### config.mk
export PLATFORM = asap7
export DESIGN_NAME = scan_mux_flat
export DESIGN_NICKNAME = d
export VERILOG_FILES = /design/src/rtl/scan_mux_pkg.sv /design/src/rtl/scan_mux_if.sv /design/src/rtl/scan_mux_onehot_dec.sv /design/src/rtl/scan_mux.sv /design/src/flat_wrapper.sv
export SDC_FILE = /design/constraint.sdc
export NUM_CORES = 1
export LEC_CHECK = 0
export ABC_AREA = 1
export BUFFER_PORTS_ARGS = -buffer_cell BUFx4_ASAP7_75t_R
export CAP_MARGIN = 40
export CORE_MARGIN = 1
export CORE_UTILIZATION = 30
export CORNER = BC
export CTS_CLUSTER_SIZE = 16
export DETAILED_ROUTE_END_ITERATION = 7
export MAX_ROUTING_LAYER = M5
export PLACE_DENSITY = 0.5
export SLEW_MARGIN = 20
export SYNTH_ARGS = -nofsm -noshare
export SYNTH_HDL_FRONTEND = slang
export SYNTH_SLANG_ARGS = --single-unit
### constraint.sdc
# times in ps, capacitances in fF
create_clock -name clk -period 310 [get_ports clk]
set_input_delay 62 -clock clk [delete_from_list [all_inputs] [get_ports clk]]
set_output_delay 62 -clock clk [all_outputs]
set_load 1 [all_outputs]
### src/rtl/scan_mux_pkg.sv
// rtl/scan_mux_pkg.sv - shared types, mode encodings and width helper for scan_mux
package scan_mux_pkg;

    typedef enum logic {
        SHOW  = 1'b0,
        BLANK = 1'b1
    } state_t;

    localparam logic MODE_MANUAL = 1'b0;
    localparam logic MODE_SCAN   = 1'b1;

    // Never returns zero so single-value counters still get a legal vector width.
    function automatic int cnt_width(input int n);
        return (n > 1) ? $clog2(n) : 1;
    endfunction

endpackage

### src/rtl/scan_mux_if.sv
// rtl/scan_mux_if.sv - channel data, control and registered outputs of scan_mux
interface scan_mux_if #(
    parameter int WIDTH    = 8,
    parameter int CHANNELS = 4
);
    import scan_mux_pkg::*;

    localparam int CW = cnt_width(CHANNELS);

    logic [CHANNELS*WIDTH-1:0] data_i;
    logic                      mode_i;
    logic [CW-1:0]             sel_i;
    logic                      hold_i;
    logic [WIDTH-1:0]          data_o;
    logic [CW-1:0]             chan_o;
    logic [CHANNELS-1:0]       chan_oh_o;
    logic                      tick_o;

    modport slave (
        input  data_i, mode_i, sel_i, hold_i,
        output data_o, chan_o, chan_oh_o, tick_o
    );

    modport master (
        output data_i, mode_i, sel_i, hold_i,
        input  data_o, chan_o, chan_oh_o, tick_o
    );

endinterface

### src/rtl/scan_mux_onehot_dec.sv
// rtl/scan_mux_onehot_dec.sv - one-hot channel decode with an all-zero blanking enable
module onehot_dec
    import scan_mux_pkg::*;
#(
    parameter int CHANNELS = 4,
    parameter int CW       = cnt_width(CHANNELS)
) (
    input  logic [CW-1:0]       idx,
    input  logic                en,
    output logic [CHANNELS-1:0] oh
);

    always_comb begin
        oh = '0;
        if (en) begin
            for (int k = 0; k < CHANNELS; k++) begin
                if (idx == CW'(k)) begin
                    oh[k] = 1'b1;
                end
            end
        end
    end

endmodule

### src/rtl/scan_mux.sv
// rtl/scan_mux.sv - manual/auto-scan channel multiplexer with blanking after each change
module scan_mux
    import scan_mux_pkg::*;
#(
    parameter int WIDTH     = 8,
    parameter int CHANNELS  = 4,
    parameter int TICK_DIV  = 100000,
    parameter int BLANK_CYC = 2
) (
    input logic       clk,
    input logic       rst,
    scan_mux_if.slave bus
);

    localparam int CW = cnt_width(CHANNELS);
    localparam int PW = cnt_width(TICK_DIV);

    localparam logic [PW-1:0] PRESC_LAST   = PW'(TICK_DIV - 1);
    localparam logic [PW-1:0] BLANK_LAST   = PW'((BLANK_CYC > 0) ? BLANK_CYC - 1 : 0);
    localparam logic [CW-1:0] CHAN_LAST    = CW'(CHANNELS - 1);
    localparam logic [CW:0]   CHAN_LIM     = (CW + 1)'(CHANNELS);
    localparam state_t        CHANGE_STATE = (BLANK_CYC > 0) ? BLANK : SHOW;

    state_t              state, state_n;
    logic [PW-1:0]       presc, presc_n;
    logic [CW-1:0]       chan, chan_n;
    logic                mode_q;
    logic [CHANNELS-1:0] oh_n;
    logic [WIDTH-1:0]    data_sel;

    always_comb begin
        state_n = state;
        presc_n = presc;
        chan_n  = chan;
        if (bus.mode_i != mode_q) begin
            // Mode switch cycle only restarts the prescaler; the channel carries over.
            presc_n = '0;
        end else if (bus.mode_i == MODE_MANUAL && {1'b0, bus.sel_i} < CHAN_LIM
                     && bus.sel_i != chan) begin
            chan_n  = bus.sel_i;
            state_n = CHANGE_STATE;
            presc_n = '0;
        end else if (state == BLANK) begin
            if (presc == BLANK_LAST) begin
                state_n = SHOW;
                presc_n = '0;
            end else begin
                presc_n = presc + 1'b1;
            end
        end else if (bus.mode_i == MODE_SCAN && !bus.hold_i) begin
            if (presc == PRESC_LAST) begin
                presc_n = '0;
                chan_n  = (chan == CHAN_LAST) ? '0 : chan + 1'b1;
                state_n = CHANGE_STATE;
            end else begin
                presc_n = presc + 1'b1;
            end
        end
    end

    always_comb begin
        data_sel = '0;
        for (int k = 0; k < CHANNELS; k++) begin
            if (chan == CW'(k)) begin
                data_sel = bus.data_i[k*WIDTH +: WIDTH];
            end
        end
    end

    onehot_dec #(
        .CHANNELS (CHANNELS),
        .CW       (CW)
    ) u_onehot_dec (
        .idx (chan_n),
        .en  (state_n == SHOW),
        .oh  (oh_n)
    );

    always_ff @(posedge clk) begin
        if (rst) begin
            state         <= SHOW;
            presc         <= '0;
            chan          <= '0;
            mode_q        <= bus.mode_i;
            bus.data_o    <= '0;
            bus.chan_oh_o <= '0;
            bus.tick_o    <= 1'b0;
        end else begin
            state         <= state_n;
            presc         <= presc_n;
            chan          <= chan_n;
            mode_q        <= bus.mode_i;
            bus.data_o    <= data_sel;
            bus.chan_oh_o <= oh_n;
            bus.tick_o    <= (chan_n != chan);
        end
    end

    assign bus.chan_o = chan;

endmodule

### src/flat_wrapper.sv
// flat-port wrapper written by rule: the top's interface ports become plain ports
module scan_mux_flat import scan_mux_pkg::*;
#(
    parameter int WIDTH     = 8,
    parameter int CHANNELS  = 4,
    parameter int TICK_DIV  = 100000,
    parameter int BLANK_CYC = 2
)
  (clk, rst, bus_data_i, bus_mode_i, bus_sel_i, bus_hold_i, bus_data_o, bus_chan_o, bus_chan_oh_o, bus_tick_o);
  scan_mux_if #(.WIDTH(WIDTH), .CHANNELS(CHANNELS)) bus_i ();
  input logic clk;
  input logic rst;
  input wire logic [$bits(bus_i.data_i)-1:0] bus_data_i;
  input wire logic [$bits(bus_i.mode_i)-1:0] bus_mode_i;
  input wire logic [$bits(bus_i.sel_i)-1:0] bus_sel_i;
  input wire logic [$bits(bus_i.hold_i)-1:0] bus_hold_i;
  output wire logic [$bits(bus_i.data_o)-1:0] bus_data_o;
  output wire logic [$bits(bus_i.chan_o)-1:0] bus_chan_o;
  output wire logic [$bits(bus_i.chan_oh_o)-1:0] bus_chan_oh_o;
  output wire logic [$bits(bus_i.tick_o)-1:0] bus_tick_o;
  assign bus_i.data_i = bus_data_i;
  assign bus_i.mode_i = bus_mode_i;
  assign bus_i.sel_i = bus_sel_i;
  assign bus_i.hold_i = bus_hold_i;
  assign bus_data_o = bus_i.data_o;
  assign bus_chan_o = bus_i.chan_o;
  assign bus_chan_oh_o = bus_i.chan_oh_o;
  assign bus_tick_o = bus_i.tick_o;
  scan_mux #(.WIDTH(WIDTH), .CHANNELS(CHANNELS), .TICK_DIV(TICK_DIV), .BLANK_CYC(BLANK_CYC)) u_core (.clk(clk), .rst(rst), .bus(bus_i));
endmodule
### asap7_excerpts/config.mk
# From asap7/config.mk (excerpt)
# The design's config.mk overrides what is set with ?=.
export DONT_USE_CELLS          = *x1p*_ASAP7* *xp*_ASAP7*
export DONT_USE_CELLS          += SDF* ICG*
export PLACE_DENSITY ?= 0.60
export MIN_ROUTING_LAYER       ?= M2
export MIN_CLK_ROUTING_LAYER   ?= M4
export MAX_ROUTING_LAYER       ?= M7
### asap7_excerpts/tech.lef
# From asap7/lef/asap7_tech_1x_201209.lef (excerpt)
LAYER M2
  TYPE ROUTING ;
  DIRECTION HORIZONTAL ;
  WIDTH 0.018 ;
  PITCH 0.045 0.036 ;
END M2
LAYER M3
  TYPE ROUTING ;
  DIRECTION VERTICAL ;
  PITCH 0.036 ;
  WIDTH 0.018 ;
END M3
LAYER M4
  TYPE ROUTING ;
  DIRECTION HORIZONTAL ;
  PITCH 0.048 ;
  WIDTH 0.024 ;
END M4
LAYER M5
  TYPE ROUTING ;
  DIRECTION VERTICAL ;
  PITCH 0.048 ;
  WIDTH 0.024 ;
END M5
LAYER M6
  TYPE ROUTING ;
  DIRECTION HORIZONTAL ;
  PITCH 0.064 ;
  WIDTH 0.032 ;
END M6
LAYER M7
  TYPE ROUTING ;
  DIRECTION VERTICAL ;
  PITCH 0.064 ;
  WIDTH 0.032 ;
  TYPE ROUTING ;
  DIRECTION VERTICAL ;
END M7
# From asap7/lef/asap7sc7p5t_28_R_1x_220121a.lef (excerpt)
SITE asap7sc7p5t
  CLASS CORE ;
  SIZE 0.054 BY 0.270 ;
END asap7sc7p5t
### asap7_excerpts/setRC.tcl
# From asap7/setRC.tcl (excerpt)
# Resistance in kohm and capacitance in fF, per um of wire. Final timing uses extracted values instead.
set_layer_rc -layer M2 -resistance 4.62311E-02 -capacitance 1.84542E-01
set_layer_rc -layer M3 -resistance 3.63251E-02 -capacitance 1.53955E-01
set_layer_rc -layer M4 -resistance 2.03083E-02 -capacitance 1.89434E-01
set_layer_rc -layer M5 -resistance 1.93005E-02 -capacitance 1.71593E-01
set_layer_rc -layer M6 -resistance 1.18619E-02 -capacitance 1.76146E-01
set_layer_rc -layer M7 -resistance 1.25311E-02 -capacitance 1.47030E-01
set_wire_rc -signal -resistance 3.23151E-02 -capacitance 1.73323E-01
set_wire_rc -clock -resistance 5.13971E-02 -capacitance 1.44549E-01
### asap7_excerpts/cells.lib
/* Excerpt of the cell library that the flow read, with its values unchanged. Cells: for some kinds
   of gate, the type with the most total area after synthesis of run 1. It also covers part of the
   worst setup path after layout of run 1. Some of that path's arcs have their delay table, in full.
   Further tables are examples, with their first few index points only. Units and nominal
   conditions, the same in each file, are given once. Everything else is left out. */
/* asap7/lib/NLDM/asap7sc7p5t_INVBUF_RVT_FF_nldm_220122.lib.gz */
library (asap7sc7p5t_INVBUF_RVT_FF_nldm_211120) {
  delay_model : table_lookup;
  capacitive_load_unit (1,ff);
  leakage_power_unit : "1pW";
  time_unit : "1ps";
  voltage_unit : "1V";
  nom_temperature : 0;
  nom_voltage : 0.77;
  operating_conditions (PVT_0P77V_0C) {
    process : 1;
    temperature : 0;
    voltage : 0.77;
  }
  lu_table_template (delay_template_7x7_x1) {
    variable_1 : input_net_transition;
    variable_2 : total_output_net_capacitance;
  }
  cell (BUFx4_ASAP7_75t_R) {
    area : 0.10206;
    pin (Y) {
      direction : output;
      function : "A";
      timing () {
        related_pin : "A";
        timing_sense : positive_unate;
        timing_type : combinational;
        cell_rise (delay_template_7x7_x1) {
          index_1 ("5, 10, 20, 40, 80, 160, 320");
          index_2 ("2.88, 5.76, 11.52, 23.04, 46.08, 92.16, 184.32");
          values ( \
            "17.9418, 20.6091, 25.1072, 33.219, 48.7811, 79.6383, 141.174", \
            "19.4929, 22.2241, 26.7628, 34.855, 50.4022, 81.2992, 142.764", \
            "22.6094, 25.2545, 29.7397, 37.8495, 53.421, 84.278, 145.832", \
            "27.7883, 30.476, 35.002, 43.107, 58.6292, 89.4103, 150.934", \
            "34.7753, 37.6131, 42.2646, 50.5174, 65.9695, 96.7845, 158.318", \
            "43.6238, 46.7362, 51.6279, 59.911, 75.4447, 106.239, 167.872", \
            "54.4614, 57.9455, 63.2893, 71.9323, 87.4687, 118.128, 179.494" \
          );
        }
      }
    }
    pin (A) {
      direction : input;
      capacitance : 0.581966;
    }
  }
  cell (INVx1_ASAP7_75t_R) {
    area : 0.04374;
    leakage_power () {
      value : 32.6162;
    }
    pin (Y) {
      direction : output;
      function : "!A";
    }
    pin (A) {
      direction : input;
      capacitance : 0.683716;
    }
  }
}
/* asap7/lib/NLDM/asap7sc7p5t_SIMPLE_RVT_FF_nldm_211120.lib.gz */
library (asap7sc7p5t_SIMPLE_RVT_FF_nldm_250407) {
  cell (NAND2x1_ASAP7_75t_R) {
    area : 0.08748;
    cell_leakage_power : 73.0228;
    leakage_power () {
      value : 73.0228;
    }
    pin (Y) {
      direction : output;
      function : "(!A) + (!B)";
    }
    pin (A) {
      direction : input;
      capacitance : 1.07898;
    }
    pin (B) {
      direction : input;
      capacitance : 1.08055;
    }
  }
  cell (NOR2x1_ASAP7_75t_R) {
    area : 0.08748;
    cell_leakage_power : 45.8729;
    leakage_power () {
      value : 45.8729;
    }
    pin (Y) {
      direction : output;
      function : "(!A * !B)";
    }
    pin (A) {
      direction : input;
      capacitance : 1.08944;
    }
    pin (B) {
      direction : input;
      capacitance : 1.10419;
    }
  }
}
/* asap7/lib/NLDM/asap7sc7p5t_SEQ_RVT_FF_nldm_220123.lib */
library (asap7sc7p5t_SEQ_RVT_FF_nldm_220123) {
  lu_table_template (delay_template_7x7) {
    variable_1 : input_net_transition;
    variable_2 : total_output_net_capacitance;
  }
  power_lut_template (passive_power_template_7x1) {
    variable_1 : input_transition_time;
  }
  cell (DFFHQNx1_ASAP7_75t_R) {
    area : 0.2916;
    leakage_power () {
      value : 150.698;
    }
    pin (QN) {
      direction : output;
      function : "IQN";
      timing () {
        related_pin : "CLK";
        timing_sense : non_unate;
        timing_type : rising_edge;
        cell_fall (delay_template_7x7) {
          index_1 ("5, 10, 20, 40, 80, 160, 320");
          index_2 ("0.72, 1.44, 2.88, 5.76, 11.52, 23.04, 46.08");
          values ( \
            "32.221, 35.789, 41.5655, 50.4255, 65.2031, 92.4605, 145.878", \
            "33.746, 37.3171, 43.095, 51.954, 66.7169, 93.9906, 147.409", \
            "36.461, 40.0331, 45.8049, 54.6668, 69.46, 96.7046, 150.123", \
            "40.3932, 43.9543, 49.7248, 58.5865, 73.3693, 100.627, 154.045", \
            "45.564, 49.1282, 54.8955, 63.7651, 78.5317, 105.809, 159.231", \
            "52.3004, 55.8437, 61.6145, 70.4879, 85.2735, 112.537, 165.966", \
            "60.604, 64.1543, 69.9242, 78.7897, 93.5819, 120.861, 174.31" \
          );
        }
      }
    }
    pin (CLK) {
      direction : input;
      capacitance : 0.52201;
      internal_power () {
        when : "(!D * !QN)";
        fall_power (passive_power_template_7x1) {
          index_1 ("5, 10");
          values ( \
            "0.729938, 0.724046" \
          );
        }
      }
    }
    pin (D) {
      direction : input;
      capacitance : 0.62135;
    }
    ff (IQN,IQNN) {
      clocked_on : "CLK";
      next_state : "!D";
    }
  }
}
---- The excerpt's cells in the synthesized netlist of run 1 ----
cells by type
  cell type                      number  area of all instances (um^2)
  DFFHQNx1                       34      9.914
  NAND2x1                        33      2.887
  NOR2x1                         24      2.100
  INVx1                          38      1.662
  types not in the excerpt (23)  108     11.985
  total                          237     28.548

---- Worst setup path after layout of run 1, arc by arc ----
With extracted wires. A load is pins plus wire; the timer also models wire resistance, so a delay can differ from the table's value at that load.
launch
  kind .................................... register to output
  clock arrival at the launching flip-flop .. 38.5 ps
arcs
  cell type  pins     edges       input wire delay (ps)  input slew (ps)  output load (fF)  cell delay (ps)  arrival at the output (ps)
  DFFHQNx1   CLK->QN  rise->fall  0.0                    25.9             7.70              60.1             98.6
  INVx1      A->Y     fall->rise  1.4                    50.1             6.85              35.6             135.6
  BUFx4      A->Y     rise->rise  1.3                    51.9             1.17              28.2             165.2
at the end point
  arrival ................................. 165.3 ps
  data required time ...................... 248.0 ps
  slack ................................... 82.7 ps

==> results of run 1 <==
## registers in the layout (all words and copies together) (netlist names)
signal / flops
u_core.bus.data_o: 8
u_core.presc: 17
u_core.bus.chan_o: 2
u_core.bus.chan_oh_o: 4
u_core.state: 1
u_core.bus.tick_o: 1
u_core.mode_q: 1
## critical path, delay by kind of cell, from the launching register on
family	cells	cell delay, ps
buf+inv	2	64
flops	1	60
## final cells by class
class                   instances  share of cell area [%]
multi-input cells             157                    44.4
clock buffers                   8                    3.15
flip-flops and latches         34                    27.1
well taps                      70                    5.59
inverters                      42                    5.19
repair buffers                 52                    14.5
## logic make-up (layout without fill, tap and decap cells)
group,count (synthesis),in the layout,synth area share [%]
compound gates,52,52,20.4
xor+xnor,4,4,2.30
simple gates,101,101,34.1
buf+inv,46,102,8.43
flops,34,34,34.7
## metrics by stage
stage	utilization (%)	worst slack (ps)	hold WS [ps]	instance area (µm²)
2_1_floorplan	-	103	39.7	28.5
3_3_place_gp	38.5	72.2	41.0	35.4
3_5_place_dp	38.5	69.2	41.3	35.4
4_1_cts	39.8	79.9	28.0	36.5
5_1_grt	39.8	73.3	26.8	36.5
6_report	39.8	82.7	29.1	36.5
## power by group
group	internal, µW	leakage [µW]	total (µW)	switching (µW)
registers	177	0.00554	183	5.93
clock network	94.0	0.000989	155	61.4
logic	54.3	0.0150	99.5	45.1
total	326	0.0215	438	112
## layer usage
| metal | vias up | wire length, µm | GRT usage [%] |
|---|---|---|---|
| M2 | 1055 | 241 | 11.3 |
| M6 | 0 | 0 | - |
| M7 | - | 0 | - |
| M5 | 0 | 38 | 2.09 |
| M1 | 875 | - | - |
| M4 | 34 | 43 | 1.96 |
| M3 | 83 | 264 | 10.7 |
## Yosys cell counts (5+ instances only)
master	number
NOR2x1	24
INVx1	38
AOI21x1	5
NAND2x1	33
AND2x2	5
OA21x2	10
DFFHQNx1	34
AO21x1	11
NAND3x1	5
OA211x2	6
OAI21x1	11
AND3x1	16
## worst paths after layout
check	slack (ps)	to	from	cells past startpoint
max	83	bus_chan_o[1]	u_core.bus.chan_o[1]	2
min	29	u_core.mode_q	bus_mode_i	1
max reg2reg	84	u_core.presc[16]	u_core.bus.chan_o[0]	7
min reg2reg	41	u_core.presc[12]	u_core.presc[12]	1
==> summary.md, run 1 <==
| Metric | Value |
|---|---|
| Placer Congestion | `0.543` |
| Inst Count DP | `355` |
| Netlist cell types | `27` |
| Skew final | `between 2 and 3 ps` |
| Post_cts resized | `0` |
| Clock Latency Late Sink | `around 39 ps` |
| Critical Path RT | `248 ps` |
| CP max FO | `8` |
| Fraction of layout cells with a size suffix above 1 | `between 30 and 40%` |
| Crit path arrival time | `approximately 170 ps` |
| CORE AREA | `91.9 µm²` |
| Pwr/cell area | `between 10000 and 15000 mW/mm²` |
| Area Overhead vs Synth | `28.0%` |
| Critical path capture point type | `primary output` |
| Worst VDD drop | `3380 µV` |
| Final HPWL DP | `471 µm` |
| Routed Wire Length | `587 µm` |
| Drc violations | `0` |
| Via density | `5.64` |
| Top-level port count | `53` |
| Port Buffer Count | `52` |
| Share of the synthesized area in the top cell type | `34.7%` |
| FMAX | `roughly 4400 MHz` |
| Antenna diode count | `0` |
| CTS tree | `done` |
| Final setup TNS | `0 ps` |
| Worst Tran Pin Value | `73.3 ps` |
| Vias | `approximately 2000` |
| CTS Buf Count | `5` |
| Synth Instances | `approximately 240` |
| Leakage | `0.0215 µW` |
| Tightest Hold Check Type | `in -> reg` |
| Post-synth top flop | `DFFHQNx1` |
| Num rows | `35` |
| Largest area contributor in the netlist | `DFFHQNx1` |
| Netlist Area Pre-Place | `28.5 µm²` |
| Register bit total from synthesis | `34` |
| Final non-filler cell total | `363` |
| FF/Latch Area | `9.91 µm²` |
| Post-CTS Setup Bufs | `0` |
| Final Hold Vio Count | `0` |
| CTS Buffer Depth | `2` |
| Initial Utilization | `approximately 31%` |
| Wire per inst | `1.62 µm` |
| TritonCTS Sinks | `34` |
| Commonest non-fill, non-tap cell in the layout | `BUFx4` |
| Final Setup Violations | `0` |
| Die width | `11.8 µm` |
| Vias in the first global route | `between 2000 and 2500` |
| Slowest stage delay, CP | `60 ps` |
| Slew margin rel. | `77.1%` |
| RSZ-0062 raised after global routing | `false` |
| Sequential area share after synthesis | `34.7%` |
| Depth of the CTS H-tree | `2` |
| Worst path slowest cell | `DFFHQNx1` |
| Syn. warnings | `1` |
| Clock-pin slew on the worst setup and hold paths | `26 ps` |
| Hold_buf cts | `0` |
| Largest net degree at the start of global routing | `13` |
| Tot GR Track Use | `between 6 and 7%` |
| Antenna viol nets, final | `0` |
| Pwr Total | `438 µW` |
| Die area | `138 µm²` |
| Multi-input gate area | `16.2 µm²` |
| Tmin final | `227 ps` |
| Kind of critical path | `reg -> out` |
| Max-slew violations | `0` |
| Nets | `between 300 and 400` |
| Most frequent cells in the layout | `BUFx4, INVx1, DFFHQNx1, NAND2x1, NOR2x1` |
| Root Buffer | `BUFx2` |
| Area contributors post-synth | `DFFHQNx1, NAND2x1, NOR2x1` |
| Post-synth ARST share | `0%` |
| Worst-path cell chain | `INVx1 > BUFx4` |
| Max cap viols | `0` |
| Critical Path Start Type | `register` |
| Mapped Avg Cell Area | `between 0.1 and 0.15 µm²` |
| Fill cells | `459` |
| Syn Nets | `275` |
| First-pass GRT wire length | `953 µm` |
| Initial DRC Count | `34` |
| Period utilization | `73.3%` |
| Status | `finished clean` |
| Die Height | `11.8 µm` |
| Gr ovfl total | `0` |
| Number of iterations in the first detailed-routing pass | `3` |
Power figures use the tool's default switching activity.
==> inputs of run 2 (changes only) <==
clock period = 210 ps   (was 310 ps; I/O delays follow)
==> run 2 against run 1 <==
Sequential power increased by 46%. Via count increased by 4.3%. Combinational power increased by 62%. Design area increased by 5.5%. Utilization increased by 2.2 points. Wire length decreased by 2.4%. Clock skew increased by 0.27 ps. Clock power increased by 7%. First-iteration DRC count decreased by 47%. Global-route usage decreased by 0.11 points. Flip-flop and latch count unchanged. Non-clock buffer count increased by 27. Critical endpoint is now bus_chan_o[0]. Highest routed layer unchanged.
==> summary.md, run 2 (synthesis results as in run 1) <==
| Metric | Value |
|---|---|
| Via density | `5.48` |
| Dpl cell area | `37.6 µm²` |
| CTS tree | `done` |
| Final HPWL DP | `472 µm` |
| Nets | `357` |
| Gr ovfl total | `0` |
| Num rows | `35` |
| Tot GR Track Use | `6.85%` |
| Placer Congestion | `between 0.5 and 0.6` |
| Clock-pin slew on the worst setup and hold paths | `around 24 ps` |
| Most frequent cells in the layout | `BUFx4, INVx1, DFFHQNx1, NAND2x1, BUFx3` |
| Vias in the first global route | `2118` |
| Number of iterations in the first detailed-routing pass | `4` |
| Post_cts resized | `0` |
| Top-level port count | `53` |
| Design Area, Final | `38.5 µm²` |
| Vias | `2136` |
| Fraction of layout cells with a size suffix above 1 | `between 30% and 40%` |
| Final non-filler cell total | `390` |
| Leakage | `about 0.024 µW` |
| CTS Buffer Depth | `2` |
| Port Buffer Count | `52` |
| Area Overhead vs Synth | `35.0%` |
| FMAX | `4930 MHz` |
| Comb power frac | `27.1%` |
| Worst Tran Pin Value | `42.7 ps` |
| Period utilization | `between 90% and 100%` |
| First-pass GRT wire length | `935 µm` |
| Pint | `433 µW` |
| Largest net degree at the start of global routing | `12` |
| Crit path arrival time | `161 ps` |
| Critical path capture point type | `primary output` |
| Clock Latency Late Sink | `38 ps` |
| Final setup TNS | `0 ps` |
| Tightest Hold Check Type | `in -> reg` |
| Clk pwr share | `around 28%` |
| Skew final | `roughly 3 ps` |
| Antenna diode count | `0` |
| Depth of the CTS H-tree | `2` |
| Inst Count DP | `380` |
| Die Height | `approximately 12 µm` |
| CP max FO | `7` |
| Antenna viol nets, final | `0` |
| Routed Wire Length | `roughly 570 µm` |
| Critical Path Start Type | `register` |
| TritonCTS Sinks | `34` |
| Most flop-heavy register | `u_core.presc` |
| Initial DRC Count | `18` |
| Kind of critical path | `reg -> out` |
| Max reg flops | `17` |
| Sequential Power Share | `44.9%` |
| Post-CTS Setup Bufs | `0` |
| Root Buffer | `BUFx2` |
| Wire per inst | `1.47 µm` |
| RSZ-0062 raised after global routing | `false` |
| Max cap viols | `0` |
| Initial Utilization | `between 30% and 40%` |
| Switching Fraction | `a little over a quarter` |
| Net switching power | `~160 µW` |
| Critical Path RT | `roughly 170 ps` |
| Final Setup Violations | `0` |
| CORE AREA | `91.9 µm²` |
| Max-slew violations | `0` |
| Hold slack | `9.42 ps` |
| Pwr/cell area | `15400 mW/mm²` |
| Pwr Total | `roughly 590 µW` |
| Tmin final | `203 ps` |
| Hold_buf cts | `0` |
| Final Hold Vio Count | `0` |
| Die area | `138 µm²` |
| Status | `finished clean` |
| Worst VDD drop | `3820 µV` |
| Drc violations | `0` |
| Slew margin rel. | `86.6%` |
| Largest regs | `u_core.presc x17, u_core.bus.data_o x8, u_core.bus.chan_oh_o x4` |
| CTS Buf Count | `5` |
| Commonest non-fill, non-tap cell in the layout | `BUFx4` |
| Die width | `around 12 µm` |
## run 2: cell types whose count changed in the layout (fill, tap and decap cells not counted), sizes merged
cell / before / now
BUF: 60 / 87
## run 2: final cells by class
type	instances	area (µm²)
Clock buffer	8	0.787
Sequential cell	34	9.91
Tap cell	70	2.04
Timing Repair Buffer	79	7.67
Inverter	42	1.90
Multi-Input combinational cell	157	16.2
Fill cell	473	53.3
## run 2: layer usage
metal	wire length (µm)	global-route usage (%)	up-vias
M5	35	2.15	0
M6	0	-	0
M7	0	-	-
M1	-	-	929
M3	269	10.7	77
M4	47	2.10	37
M2	220	10.7	1093
## run 2: power by group through the flow
stage	clock network (µW)	registers [µW]	logic, µW
after floorplan	0	276	102
after global placement	0	277	164
after detailed placement	0	277	163
after CTS	169	267	163
after global routing	176	268	170
final	166	267	161
## run 2: per-stage QoR
step	util, %	worst slack (ps)
2_1_floorplan	-	2.87
3_3_place_gp	40.9	3.24
3_5_place_dp	40.9	1.99
4_1_cts	41.8	6.03
5_1_grt	42.0	0.953
6_report	42.0	6.98
## run 2: worst max-delay path, cell delays in order (launching register included)
cell and delay [ps]:
DFFHQNx1 46, BUFx3 25, INVx2 10, BUFx3 19, BUFx4 20
## run 2: final timing paths
path         slack (ps)  cells after the start                 start                       to
min                   9                      1            bus_mode_i            u_core.mode_q
min reg2reg          48                      2       u_core.presc[6]          u_core.presc[6]
max                   7                      4  u_core.bus.chan_o[0]            bus_chan_o[0]
max reg2reg          10                      9       u_core.presc[0]  u_core.bus.chan_oh_o[2]
==> inputs of run 3 (changes only) <==
CORE_ASPECT_RATIO = 0.9   (was not set)
SETUP_SLACK_MARGIN = 50.0   (was not set)
==> run 3 against run 2 <==
Final cell count rose by 6.4%. Global-route usage grew 0.42 points. Flip-flop and latch count unchanged. Critical path depth grew 5. Largest cell class unchanged.
==> summary.md, run 3 (synthesis results as in run 1) <==
| Metric | Value |
|---|---|
| Via density | `5.41` |
| Worst VDD drop | `4640 µV` |
| Clock Latency Late Sink | `38 ps` |
| Die width | `12.3 µm` |
| Nets | `387` |
| Initial Utilization | `31.4%` |
| Die area | `138 µm²` |
| Tot GR Track Use | `7.27%` |
| CORE AREA | `about 91 µm²` |
| Largest net degree at the start of global routing | `12` |
| Placer Congestion | `0.528` |
| TritonCTS Sinks | `34` |
| CTS Buf Count | `5` |
| Fin util | `46.1%` |
| Final HPWL DP | `465 µm` |
| Most flop-heavy register | `u_core.presc` |
| M3 wire len | `276 µm` |
| Commonest non-fill, non-tap cell in the layout | `BUFx4` |
| HP Start | `bus_mode_i` |
| Top-level port count | `53` |
| Max-slew violations | `0` |
| Drc violations | `0` |
| Slew margin rel. | `88.4%` |
| Max cap viols | `0` |
| Worst-path cell chain | `NOR3x1 > NAND2x1 > NOR2x1 > NAND3x1 > XOR2x2 > OAI21x1 > BUFx3 > NAND3x1 > AOI21x1` |
| Fraction of layout cells with a size suffix above 1 | `between 40% and 50%` |
| Vias in the first global route | `around 2100` |
| Num rows | `33` |
| Crit path max-delay family | `simple AND/OR/NAND/NOR gates` |
| Wl on M2 | `266 µm` |
| Worst Path Buf+Inv | `1` |
| CTS tree | `done` |
| Skew final | `between 3 and 4 ps` |
| Critical Path Start | `u_core.presc[1]` |
| Tightest Hold Check Type | `in -> reg` |
| Max reg flops | `17` |
| Period utilization | `just over 90%` |
| Port Buffer Count | `52` |
| Largest regs | `u_core.presc x17, u_core.bus.data_o x8, u_core.bus.chan_oh_o x4` |
| Hold_buf cts | `0` |
| Vias | `around 2200` |
| FMAX | `5120 MHz` |
| M4 routed WL | `approximately 40 µm` |
| Depth of the CTS H-tree | `2` |
| Initial DRC Count | `31` |
| Kind of critical path | `reg -> reg` |
| Status | `finished clean` |
| Antenna viol nets, final | `0` |
| CTS Buffer Depth | `2` |
| Critical Path Start Type | `register` |
| Fill cells | `490` |
| Root Buffer | `BUFx2` |
| Critical path capture point type | `register` |
| Crit path arrival time | `226 ps` |
| Leakage | `0.0294 µW` |
| Routed Wire Length | `620 µm` |
| Tmin final | `195 ps` |
| CP max FO | `3` |
| Pwr/cell area | `roughly 14000 mW/mm²` |
| RSZ-0062 raised after global routing | `true` |
| Clock-pin slew on the worst setup and hold paths | `between 20 and 30 ps` |
| Area Overhead vs Synth | `46.9%` |
| Worst Tran Pin Value | `37.1 ps` |
| First-pass GRT wire length | `977 µm` |
| Antenna diode count | `0` |
| Worst R2R Start | `u_core.presc[1]` |
| Gr ovfl total | `0` |
| Crit path top cell by count | `NAND3x1` |
| Most frequent cells in the layout | `BUFx4, BUFx3, INVx1, DFFHQNx1, NAND2x1` |
| Critical Path RT | `around 240 ps` |
| Final Hold Vio Count | `0` |
| Wire per inst | `1.49 µm` |
| Number of iterations in the first detailed-routing pass | `4` |
| Worst path slowest cell | `DFFHQNx1` |
| Final setup TNS | `0 ps` |
| Die Height | `11.3 µm` |
| Final Setup Violations | `0` |
| Slowest stage delay, CP | `~46 ps` |
[run 3: cell types whose count changed in the layout (fill, tap and decap cells not counted), sizes merged]
cell,before,now
INV,42,43
BUF,87,115
[run 3: worst paths after layout]
| kind | endpoint | slack, ps | cells past startpoint |
|---|---|---|---|
| max reg2reg | u_core.bus.tick_o | 15 | 9 |
| min | u_core.mode_q | 9 | 1 |
| min reg2reg | u_core.presc[6] | 47 | 2 |
| max | u_core.bus.tick_o | 15 | 9 |
[run 3: power by group]
| group | internal, µW | switching [µW] |
|---|---|---|
| clock | 46.2 | 85.0 |
| sequential | 262 | 4.97 |
| combinational | 119 | 83.4 |
| total | 427 | 173 |
[run 3: timing repair]
item,in CTS,in global routing
setup buffers,23,8
cloned,0,1
pin swaps,14,23
gates resized for setup,26,6
endpoints found under the setup margin,34,33
[run 3: stage by stage]
stage	cell area (µm²)	setup WS (ps)	hold WS, ps	instances	power, µW
global route	41.9	7.21	6.14	415	620
global placement	37.5	1.90	45.9	376	441
CTS	40.9	13.1	7.78	406	595
floorplan	28.6	3.78	32.8	237	378
detailed placement	37.5	1.48	45.7	376	440
finish	41.9	14.9	8.74	415	601
[run 3: final cells by class]
class | count | area, µm² | share of cell area, %
inverters | 42 | 2.06 | 4.90
clock inverters | 1 | 0.0729 | 0.174
multi-input cells | 157 | 16.5 | 39.2
well taps | 66 | 1.92 | 4.59
clock buffers | 6 | 0.481 | 1.15
repair buffers | 109 | 11.0 | 26.3
flip-flops and latches | 34 | 9.91 | 23.6
[run 3: metal layers]
layer	part of all wire (%)	vias up	GRT usage (%)
M7	0	-	-
M6	0	0	-
M5	5.8	0	2.20
M4	6.5	34	2.03
M3	45	79	10.6
M2	43	1145	12.5
M1	-	988	-
